===== src/rtl/traffic_pkg.sv =====
// ----------------------------------------------------------------------------
// Package: traffic_pkg
// Purpose: Shared definitions for the traffic intersection plant model.
//   - lane_state_e : per-lane FSM encoding (EMPTY / WAITING / DRAINING)
//   - ST1_BIT/ST2_BIT : bit positions of street 1 / street 2 in y1y2 and l1l2
//   - QW_DEF / DEPART_CYCLES_DEF : default queue width and departure period
// ----------------------------------------------------------------------------
package traffic_pkg;

  typedef enum logic [1:0] {
    LANE_EMPTY    = 2'd0,  // no vehicles queued
    LANE_WAITING  = 2'd1,  // vehicles queued, light red (or conflict)
    LANE_DRAINING = 2'd2   // vehicles queued, light green, departures in progress
  } lane_state_e;

  localparam int ST1_BIT = 1;
  localparam int ST2_BIT = 0;

  localparam int QW_DEF            = 4;
  localparam int DEPART_CYCLES_DEF = 3;

endpackage : traffic_pkg


===== src/rtl/traffic_lane.sv =====
// ----------------------------------------------------------------------------
// Module: traffic_lane
// Purpose: One street of the intersection plant: a saturating vehicle queue,
//   a departure timer that releases one vehicle every DEPART_CYCLES green
//   cycles, a sticky drop flag and (optionally) a departure counter.
// Configuration macro: TRAFFIC_MODEL_STATS_EN
//   defined   -> served_o counts departures (wraps at 16'hFFFF)
//   undefined -> served_o tied to zero
// Ports:
//   clk        in   system clock, rising edge
//   reset      in   synchronous active-high reset
//   arr_i      in   one vehicle arrives this cycle
//   green_i    in   this lane's light is green
//   conflict_i in   both lights green this cycle (blocks departures)
//   occupied_o out  queue non-empty (sensor to controller)
//   q_o        out  current queue count
//   drop_o     out  sticky: an arrival was lost at a full queue
//   served_o   out  departure count
// ----------------------------------------------------------------------------
module traffic_lane
  import traffic_pkg::*;
#(
  parameter int QW            = QW_DEF,
  parameter int DEPART_CYCLES = DEPART_CYCLES_DEF
) (
  input  logic          clk,
  input  logic          reset,
  input  logic          arr_i,
  input  logic          green_i,
  input  logic          conflict_i,
  output logic          occupied_o,
  output logic [QW-1:0] q_o,
  output logic          drop_o,
  output logic [15:0]   served_o
);

  // A one-cycle departure period still needs a 1-bit timer to keep widths legal.
  localparam int TW = (DEPART_CYCLES > 1) ? $clog2(DEPART_CYCLES) : 1;
  localparam logic [QW-1:0] Q_MAX  = {QW{1'b1}};
  localparam logic [TW-1:0] T_LAST = TW'(DEPART_CYCLES - 1);

  lane_state_e   state_q, state_d;
  logic [QW-1:0] q_q, q_d;
  logic [TW-1:0] timer_q, timer_d;
  logic          drop_q, drop_d;
  logic          draining;
  logic          depart;

  always_comb begin
    // NOTE: every signal assigned here gets a default first so no latch is inferred.
    q_d     = q_q;
    drop_d  = drop_q;
    timer_d = '0;
    state_d = state_q;

    // Draining is judged on the light as sampled this cycle, so the first
    // green cycle already advances the timer.
    draining = (state_q != LANE_EMPTY) && green_i && !conflict_i;
    depart   = draining && (timer_q == T_LAST);

    if (draining) begin
      timer_d = depart ? '0 : timer_q + 1'b1;
    end

    // A departure and an arrival in the same cycle cancel, even at full.
    if (arr_i && !depart) begin
      if (q_q == Q_MAX) begin
        drop_d = 1'b1;
      end else begin
        q_d = q_q + 1'b1;
      end
    end else if (depart && !arr_i) begin
      q_d = q_q - 1'b1;
    end

    if (q_d == '0) begin
      state_d = LANE_EMPTY;
    end else if (green_i && !conflict_i) begin
      state_d = LANE_DRAINING;
    end else begin
      state_d = LANE_WAITING;
    end
  end

  always_ff @(posedge clk) begin
    // NOTE: sequential state uses non-blocking assignments so every register
    // samples the pre-edge values, independent of statement order.
    if (reset) begin
      state_q <= LANE_EMPTY;
      q_q     <= '0;
      timer_q <= '0;
      drop_q  <= 1'b0;
    end else begin
      state_q <= state_d;
      q_q     <= q_d;
      timer_q <= timer_d;
      drop_q  <= drop_d;
    end
  end

  assign occupied_o = (q_q != '0);
  assign q_o        = q_q;
  assign drop_o     = drop_q;

`ifdef TRAFFIC_MODEL_STATS_EN
  logic [15:0] served_q;

  always_ff @(posedge clk) begin
    if (reset) begin
      served_q <= '0;
    end else if (depart) begin
      served_q <= served_q + 16'd1;
    end
  end

  assign served_o = served_q;
`else
  assign served_o = 16'h0000;
`endif

endmodule : traffic_lane


===== config.mk =====
export PLATFORM = asap7
export DESIGN_NAME = traffic_lane
export DESIGN_NICKNAME = d
export VERILOG_FILES = /design/src/rtl/traffic_pkg.sv /design/src/rtl/traffic_lane.sv
export SDC_FILE = /design/constraint.sdc
export NUM_CORES = 1
export LEC_CHECK = 0
export BUFFER_PORTS_ARGS = -buffer_cell BUFx2_ASAP7_75t_R
export CELL_PAD_IN_SITES_DETAIL_PLACEMENT = 1
export CELL_PAD_IN_SITES_GLOBAL_PLACEMENT = 2
export CORE_MARGIN = 0.5
export CORE_UTILIZATION = 28
export CORNER = TC
export DETAILED_ROUTE_END_ITERATION = 8
export GPL_TIMING_DRIVEN = 0
export PLACE_DENSITY_LB_ADDON = 0.1
export SETUP_SLACK_MARGIN = 40.0
export SLEW_MARGIN = 0
export SYNTH_ARGS = -nofsm -noshare
export SYNTH_HDL_FRONTEND = slang
export SYNTH_SLANG_ARGS = --single-unit
export TNS_END_PERCENT = 1

===== constraint.sdc =====
# times in ps, capacitances in fF
create_clock -name clk -period 300 [get_ports clk]
set_input_delay 30 -clock clk [delete_from_list [all_inputs] [get_ports clk]]
set_output_delay 30 -clock clk [all_outputs]
set_load 1 [all_outputs]

==> results of run 1 <==
==> cell usage after synthesis <==
cell type / instances
AND2x2: 4
AND3x1: 5
AND4x1: 2
AND4x2: 1
AND5x1: 2
AO21x1: 3
AO32x1: 2
AOI211x1: 2
AOI21x1: 2
AOI22x1: 1
BUFx2: 18
BUFx6f: 1
DFFHQNx1: 9
INVx1: 9
INVx2: 2
NAND2x1: 3
NOR2x1: 2
OA211x2: 2
OA21x2: 3
OAI21x1: 1
OAI22x1: 1
OR2x2: 1
OR4x1: 2
OR5x1: 1
TIELOx1: 1
XOR2x2: 1
==> flip-flops by register name (all words and copies together) (netlist names) <==
name / count
q_o: 4
state_q: 2
timer_q: 2
drop_o: 1
==> per-layer routing <==
metal	GRT usage (%)	wire, microns	share of wire [%]	vias to the layer above
M1	-	-	-	310
M2	11.4	69	39	375
M3	9.77	80	46	41
M4	3.60	13	7.4	19
M5	2.70	11	6.3	0
M6	0	0	0	0
M7	0	0	0	-
==> worst max-delay path by stage <==
stage,start,to,cells past startpoint
final,state_q[1],q_o[3],6
after global placement,state_q[0],q_o[3],6
after floorplan,state_q[1],q_o[3],6
after CTS,state_q[1],q_o[3],6
after detailed placement,state_q[1],q_o[3],6
after global routing,state_q[1],q_o[3],6
==> through the flow <==
stage                     area (sq um)  std cells  power (uW)
after global routing              12.2        153        89.9
after detailed placement          11.5        145        60.7
after floorplan                   9.67         96        56.7
after CTS                         11.9        150        86.8
after global placement            11.5        145        60.7
final                             12.2        153        86.4
==> layout make-up <==
class	instances	area (sq um)	area share [%]
Tie cell	16	0.700	5.74
Tap cell	40	1.17	9.57
Inverter	11	0.510	4.19
Clock buffer	4	0.292	2.39
Sequential cell	9	2.62	21.5
Timing Repair Buffer	13	1.06	8.73
Buffer	19	1.46	12.0
Multi-Input combinational cell	41	4.37	35.9
==> power breakdown <==
group	total, uW	internal [uW]	switching [uW]	leakage (uW)
clock	26.1	13.5	12.6	0.000273
combinational	21.5	10.7	10.8	0.00892
sequential	38.7	37.4	1.39	0.00200
total	86.4	61.5	24.9	0.0112
==> repair_timing <==
action | 4_1_cts | 5_1_grt
gates resized for setup | 0 | 0
setup endpoints to repair | 1 | 1
setup buffers | 1 | 3
hold buffers | 0 | 0
endpoints found under the hold margin | 0 | 0
==> worst max-delay path, stage by stage (launching register included) <==
cell      delay [ps]
DFFHQNx1          60
AND2x2            28
OR5x1             50
BUFx6f            23
OR4x1             37
AO32x1            30
OA21x2            24
==> cells in the final DEF, fill, tap and decap left out, types with 2 or more instances in the layout <==
master,netlist,final
BUFx2,18,31
TIELOx1,1,16
INVx1,9,9
DFFHQNx1,9,9
AND3x1,5,5
AND2x2,4,4
NAND2x1,3,3
AO21x1,3,3
OA21x2,3,3
BUFx3,0,3
INVx2,2,2
OR4x1,2,2
BUFx6f,1,2
AOI21x1,2,2
AND5x1,2,2
AO32x1,2,2
AOI211x1,2,2
OA211x2,2,2
NOR2x1,2,2
AND4x1,2,2
==> logic make-up (layout without fill, tap and decap cells) <==
group / Yosys count / count (layout) / synth area share [%]
buf+inv: 30 / 47 / 21.8
simple gates: 23 / 23 / 24.3
compound gates: 17 / 17 / 22.5
flops: 9 / 9 / 29.1
other cells: 1 / 16 / 0.485
xor+xnor: 1 / 1 / 1.78
==> run metrics, run 1 <==
RSZ-0062 raised after global routing=no; worst clock skew=2.47 ps; grt ovf=0; Ports=27; hold path startpoint=reset; Ys Warns=1; clock slew at reported path FFs=19 ps; hold path endpoint=drop_o; mean number of vias per cell=4.87; WP data arrival=291 ps; largest net degree at the start of global routing=11; die height=6.67 microns; Setup Viol. Count Final=0; number of global-route vias before repair=729; clk sinks=9; core area=30.3 sq um; Synth area leader=DFFHQNx1; input/output buffers=9; top cell type's share of synthesized area=29.1%; flops & latches, synth=9; ANT nets after route=0; crit start category=register; run status=completed; Final Util=40.2%; worst hold path cell count=2; first-pass iteration count of the detailed router=4; sequential area share after synthesis=29.1%; Synth Cell Area=9.01 sq um; Slew HR=82.0%; WHS=3.24 ps; RR Endpoint=q_o[3]; Period minus WS final=254 ps; row cnt=20; Hold Path Class=primary input to register; Max Freq=3940 MHz; Max Slew Vio Count=0; Worst-Margin Slew=57.5 ps; drt total wl=175 microns; Wirelength per Cell=1.14 microns; Clock Path Buffers=2; final hold vios=0; Syn Area/Cell=0.111 sq um; DRC errors left=0; Max Fanout on Critical Path=7; Crit Reg-Reg Startpoint=state_q[1]; maximum vdd ir drop=2690 uV; Num CTS Buffers=3; first-pass GRT wire length=291 microns; Setup WS post-layout=46.0 ps; Via Count=745; filler instances=220; global router's overall resource usage=5.51%; post-synthesis cell type count=26; Leak Pwr=0.0112 uW; Setup TNS Final=0 ps; die span in x=6.67 microns; GP Congestion=0.472; Pwr per Cell Area=7090 nW/um^2; Max Cap Viol=0; Worst R2R Setup Slack=46 ps; Initial Util=29.7%; Worst Path Required=337 ps; Syn Inst Count=81; Reg2Reg Depth=6; WS Path Type=register to register; Nets=119; Synth area leaders=DFFHQNx1, BUFx2, AND3x1; DRT iter0 DRCs=12; CP Capture Type=register; H-tree depth=1; Root Buffer=BUFx2; CTS tree=built; Syn-to-layout area delta=35.3%; Worst-Skew Late Latency=39 ps; ratio of cells with drive above 1 in the final layout=44.2%; dpl hpwl=134 microns; Tcrit/Tclk final=84.7%; # diodes=0; Die ar.=44.5 sq um; setup slack after placement=44.2 ps
No activity file was read; power rests on OpenSTA's default activity.
==> run 2, diff against run 1 <==
- CORE_UTILIZATION: 28 -> 25
- clock period: 300 -> 228 ps (I/O delays scaled with it)
==> run 2 against run 1 <==
- the flow now finishes with violations (negative setup slack)
- combinational power up 44%
- core utilization shrank 3.7 points
- cell count grew 3.9%
- sequential cell count is the same
- critical endpoint unchanged
- largest cell class unchanged
==> run metrics, run 2 (same netlist as run 1, synthesis figures left out) <==
Max Fanout on Critical Path=7 (unchanged); first-pass iteration count of the detailed router=2 (-2); WP data arrival=274 ps (-17 ps); Worst path max stage delay=55 ps (-5 ps); Slew HR=83.7% (+1.7 points); Worst-Margin Slew=52.1 ps (-5.38 ps); max FFs per register=4 (unchanged); Num CTS Buffers=3 (unchanged); Initial Util=25.5% (-4.2 points); DR WL M3=80 microns (unchanged); DRC errors left=0 (unchanged); Worst Path Required=263 ps (-74 ps); Nets=121 (+1.7%); Hold Path Class=primary input to register; Wirelength per Cell=1.11 microns (-2.7%); CP top delay family=simple AND/OR/NAND/NOR gates; setup slack after placement=-19.9 ps (-64.1 ps); run status=finished, violations left; maximum vdd ir drop=1790 uV (-33%); violated checks=negative setup slack; row cnt=22 (+10%); Max Freq=4190 MHz (+6.5%); crit start category=register; grt ovf=0 (unchanged); Max Slew Vio Count=0 (unchanged); RSZ-0062 raised after global routing=yes; Worst R2R Setup Slack=-11 ps (-56 ps); Buf+Inv Stages, Crit Path=1 (unchanged); Tcrit/Tclk final=105% (+20 points); global router's overall resource usage=5.10% (-0.41 points); mean number of vias per cell=4.65 (-4.5%); Leak Pwr=0.0119 uW (+5.9%); Root Buffer=BUFx2; Max Cap Viol=0 (unchanged); Setup WS post-layout=-10.5 ps (-56.5 ps); Setup Viol. Count Final=3 (+3); final hold vios=0 (unchanged); clk sinks=9 (unchanged); ratio of cells with drive above 1 in the final layout=48.7% (+4.4 points); input/output buffers=9 (unchanged); slowest stage cell, crit path=DFFHQNx1; leading cell type in the layout, fill and taps excluded=BUFx2; most frequent cells in the layout=BUFx2, TIELOx1, INVx1, DFFHQNx1, BUFx3; WS Path Type=register to register; CP Capture Type=register; Ports=27 (unchanged); worst clock skew=1.98 ps (-0.494 ps); die span in x=7.00 microns (+5.0%); core area=35.3 sq um (+16%); placed cells=149 (+2.8%); post-route insts no fill=159 (+3.9%); Via Count=739 (-0.81%); dpl hpwl=135 microns (+0.67%); Pwr per Cell Area=9030 nW/um^2 (+27%); highest routed layer=M5; # diodes=0 (unchanged); drt total wl=177 microns (+1.1%); Clock Path Buffers=2 (unchanged); Die ar.=49.0 sq um (+10%); DRT iter0 DRCs=6 (-6); die height=7.00 microns (+5.0%); first-pass GRT wire length=313 microns (+7.6%); Worst-Skew Late Latency=39 ps (about the same); Period minus WS final=239 ps (-15.5 ps); worst path cell trace=AND2x2 -> OR5x1 -> BUFx6f -> OR4x1 -> AO32x1 -> OA21x2; GP Congestion=0.474 (+0.34%); Syn-to-layout area delta=42.7%; number of global-route vias before repair=770 (+5.6%); clock slew at reported path FFs=18 ps (about the same); ANT nets after route=0 (unchanged); M4 WL=14 microns (+7.7%); H-tree depth=1 (unchanged); CTS tree=built; M2 wire length=70 microns (+1.4%); largest net degree at the start of global routing=11 (unchanged); WHS=13.8 ps (+10.6 ps); filler instances=244 (+11%)
## run 2: cell types whose count changed in the layout (fill, tap and decap cells not counted), sizes merged
cell / before / now
BUF: 36 / 38
## run 2: cell type report
type                       count  area [sq um]  share of cell area [%]
buffer                        19          1.53                    11.9
sequential                     9          2.64                    20.5
inverter                      11         0.554                    4.31
clock buffer                   4         0.292                    2.27
tap                           44          1.28                    9.98
timing repair buffer          15          1.20                    9.30
multi-input combinational     41          4.67                    36.3
tie                           16         0.700                    5.44
## run 2: tightest hold or removal path, cell delays in order
cell     delay [ps]
BUFx2            13
BUFx2            21
AOI21x1           9
## run 2: metrics by stage
stage	total power [uW]	cell area (sq um)	util, %	setup TNS, ps
final	116	12.9	36.4	-18.0
after global routing	122	12.9	36.4	-43.0
after CTS	116	12.5	35.5	-19.6
after detailed placement	79.9	11.6	32.9	-54.0
after global placement	80.0	11.6	32.9	-59.7
after floorplan	74.6	9.67	-	-29.5
## run 2: routing by layer
metal,track usage [%],vias to the layer above
M7,0,-
M6,0,0
M5,2.72,0
M4,2.90,21
M3,9.34,38
M2,10.2,366
M1,-,314
## run 2: repair_timing
action | 4_1_cts | 5_1_grt
gates resized for setup | 7 | 5
hold buffers | 1 | 0
setup buffers | 4 | 1
endpoints found under the hold margin | 1 | 0
endpoints found under the setup margin | 9 | 10
pin swaps | 8 | 4
## run 2: worst paths after layout
kind              start     end  depth (start not counted)
max          state_q[0]  q_o[3]                          6
min               reset  drop_o                          3
max reg2reg  state_q[0]  q_o[3]                          6
min reg2reg      drop_o  drop_o                          1
## run 2: report_power, final
| group | switching, uW | internal [uW] |
|---|---|---|
| logic | 14.9 | 16.1 |
| registers | 1.99 | 49.3 |
| clock network | 16.2 | 17.7 |
==> run 3, diff against run 2 <==
- CORE_UTILIZATION: 25 -> 28
- clock period: 228 -> 230 ps (I/O delays scaled with it)
==> run 3 against run 2 <==
- the flow still finishes with violations (negative setup slack)
- core utilization grew 4.9 points
- power decreased by 0.27%
- sequential power is 1% lower
- critical path depth did not move
- sequential cell count unchanged
- maximum frequency increased by 0.76%
- largest cell class unchanged
==> run metrics, run 3 (same netlist as run 1, synthesis figures left out) <==
global router's overall resource usage=5.73% (+0.63 points); most frequent cells in the layout=BUFx2, TIELOx1, INVx1, DFFHQNx1, BUFx3; DR WL M3=82 microns (+2.5%); Ports=27 (unchanged); slowest stage cell, crit path=DFFHQNx1; Max Fanout on Critical Path=7 (unchanged); input/output buffers=9 (unchanged); Worst-Margin Slew=57.2 ps (+5.06 ps); final hold vios=0 (unchanged); die span in x=6.67 microns (-4.7%); largest net degree at the start of global routing=11 (unchanged); grt ovf=0 (unchanged); H-tree depth=1 (unchanged); Setup TNS Final=-9.85 ps (+8.14 ps); Via Count=746 (+0.95%); Psw=33.8 uW (+2.2%); Pwr per Cell Area=9230 nW/um^2 (+2.2%); Die ar.=44.5 sq um (-9.2%); CP Capture Type=register; area of the multi-input gates=4.49 sq um (-3.8%); Nets=121 (unchanged); run status=finished, violations left; Clock Path Buffers=2 (unchanged); clock slew at reported path FFs=19 ps (+2 ps); M2 wire length=73 microns (+4.3%); filler instances=214 (-12%); max FFs per register=4 (unchanged); CP top delay family=simple AND/OR/NAND/NOR gates; Sequential Power Share=43.8% (-0.3 points); crit start category=register; Slew HR=82.1% (-1.6 points); die height=6.67 microns (-4.7%); Period minus WS final=237 ps (-1.80 ps); Wirelength per Cell=1.17 microns (+4.9%); ratio of cells with drive above 1 in the final layout=47.8% (-0.87 points); first-pass iteration count of the detailed router=2 (unchanged); ANT nets after route=0 (unchanged); GP Congestion=0.490 (+3.3%); Leak Pwr=0.0118 uW (-0.63%); Max Slew Vio Count=0 (unchanged); CTS tree=built; Clk pwr share=30.0% (+0.8 points); total area of sequential cells=2.64 sq um (unchanged); Max Cap Viol=0 (unchanged); core area=30.3 sq um (-14%); WS Path Type=register to register; worst clock skew=2.49 ps (+0.512 ps); switching part of the total power=29.1% (+0.70 points); Num CTS Buffers=3 (unchanged); # diodes=0 (unchanged); dpl hpwl=139 microns (+2.4%); Buf+Inv Stages, Crit Path=1 (unchanged); Worst-Skew Late Latency=40 ps (about the same); internal power=82.0 uW (-1.2%); WHS=12.5 ps (-1.29 ps); Syn-to-layout area delta=39.3%; M4 WL=13 microns (-7.1%); DRT iter0 DRCs=16 (+10); Root Buffer=BUFx2; DRC errors left=0 (unchanged); WP data arrival=274 ps (about the same); Setup Viol. Count Final=2 (-1); Worst path max stage delay=54 ps (about the same); Tcrit/Tclk final=103% (-1.7 points); leading cell type in the layout, fill and taps excluded=BUFx2; Hold Path Class=primary input to register; number of global-route vias before repair=750 (-2.6%); mean number of vias per cell=4.81 (+3.6%); Worst Path Required=268 ps (+4 ps); violated checks=negative setup slack; drt total wl=181 microns (+2.3%); worst path cell trace=AND2x2 -> OR5x1 -> BUFx6f -> OR4x1 -> AO32x1 -> OA21x2; Initial Util=29.7% (+4.2 points); placed cell area=11.5 sq um (-1.0%); maximum vdd ir drop=5220 uV (+190%); first-pass GRT wire length=303 microns (-3.2%); RSZ-0062 raised after global routing=yes; Comb pwr share=26.2% (-0.5 points); Final Instance Area=12.6 sq um (-2.4%); row cnt=20 (-9.1%); Max Freq=4220 MHz (+0.76%); Setup WS post-layout=-6.71 ps (+3.80 ps); clk sinks=9 (unchanged)
==> run 3: cell types whose count changed in the layout (fill, tap and decap cells not counted) <==
cell    delta
AND5x2     -1
INVx3      +1
INVx4      -1
AND5x1     +1
==> run 3: power by group through the flow <==
stage / logic, uW / registers (uW) / clock network, uW
2_1_floorplan: 21.8 / 52.2 / 0
3_3_place_gp: 26.6 / 52.5 / 0
3_5_place_dp: 26.7 / 52.5 / 0
4_1_cts: 28.9 / 50.5 / 34.9
5_1_grt: 32.0 / 50.7 / 37.6
6_report: 30.4 / 50.7 / 34.7
==> run 3: routing by layer <==
layer	track usage [%]	up-vias	share of wire, %
M7	0	-	0
M6	0	0	0
M5	2.70	0	6.1
M4	3.70	20	7.2
M3	11.2	34	45
M2	10.7	378	40
M1	-	314	-
==> run 3: worst reg2reg max path, stage delays in order (launching register included) <==
cell and delay (ps):
DFFHQNx1 54, AND2x2 25, OR5x1 47, BUFx6f 23
OR4x1 32, AO32x1 30, OA21x2 24
==> run 3: what timing repair did <==
| action | 4_1_cts | 5_1_grt |
|---|---|---|
| resized for setup | 3 | 7 |
| hold buffers | 1 | 0 |
| setup buffers | 3 | 2 |
| endpoints found under the hold margin | 2 | 0 |
| setup endpoints to repair | 9 | 11 |
| pin swaps | 5 | 2 |
| gates cloned | 0 | 0 |
==> run 3: final timing paths <==
check | from | end | slack, ps | depth (start not counted)
worst max-delay path | state_q[0] | q_o[3] | -7 | 6
worst max register to register | state_q[0] | q_o[3] | -7 | 6
worst min register to register | drop_o | drop_o | 52 | 1
worst min-delay path | reset | drop_o | 13 | 3
==> run 3: final cells by class <==
type                       count  area share [%]
tie                           16            5.57
buffer                        19            12.2
clock buffer                   4            2.32
sequential                     9            21.0
inverter                      11            4.30
timing repair buffer          15            9.52
tap                           40            9.29
multi-input combinational     41            35.8
==> run 3: stage by stage <==
stage | power, uW | setup slack, ps | utilization, % | std cells
floorplan | 73.9 | -12.1 | - | 96
global placement | 79.1 | -19.3 | 37.9 | 145
detailed placement | 79.2 | -19.0 | 37.9 | 145
CTS | 114 | -7.39 | 40.1 | 153
global route | 120 | -11.9 | 41.4 | 155
finish | 116 | -6.71 | 41.4 | 155
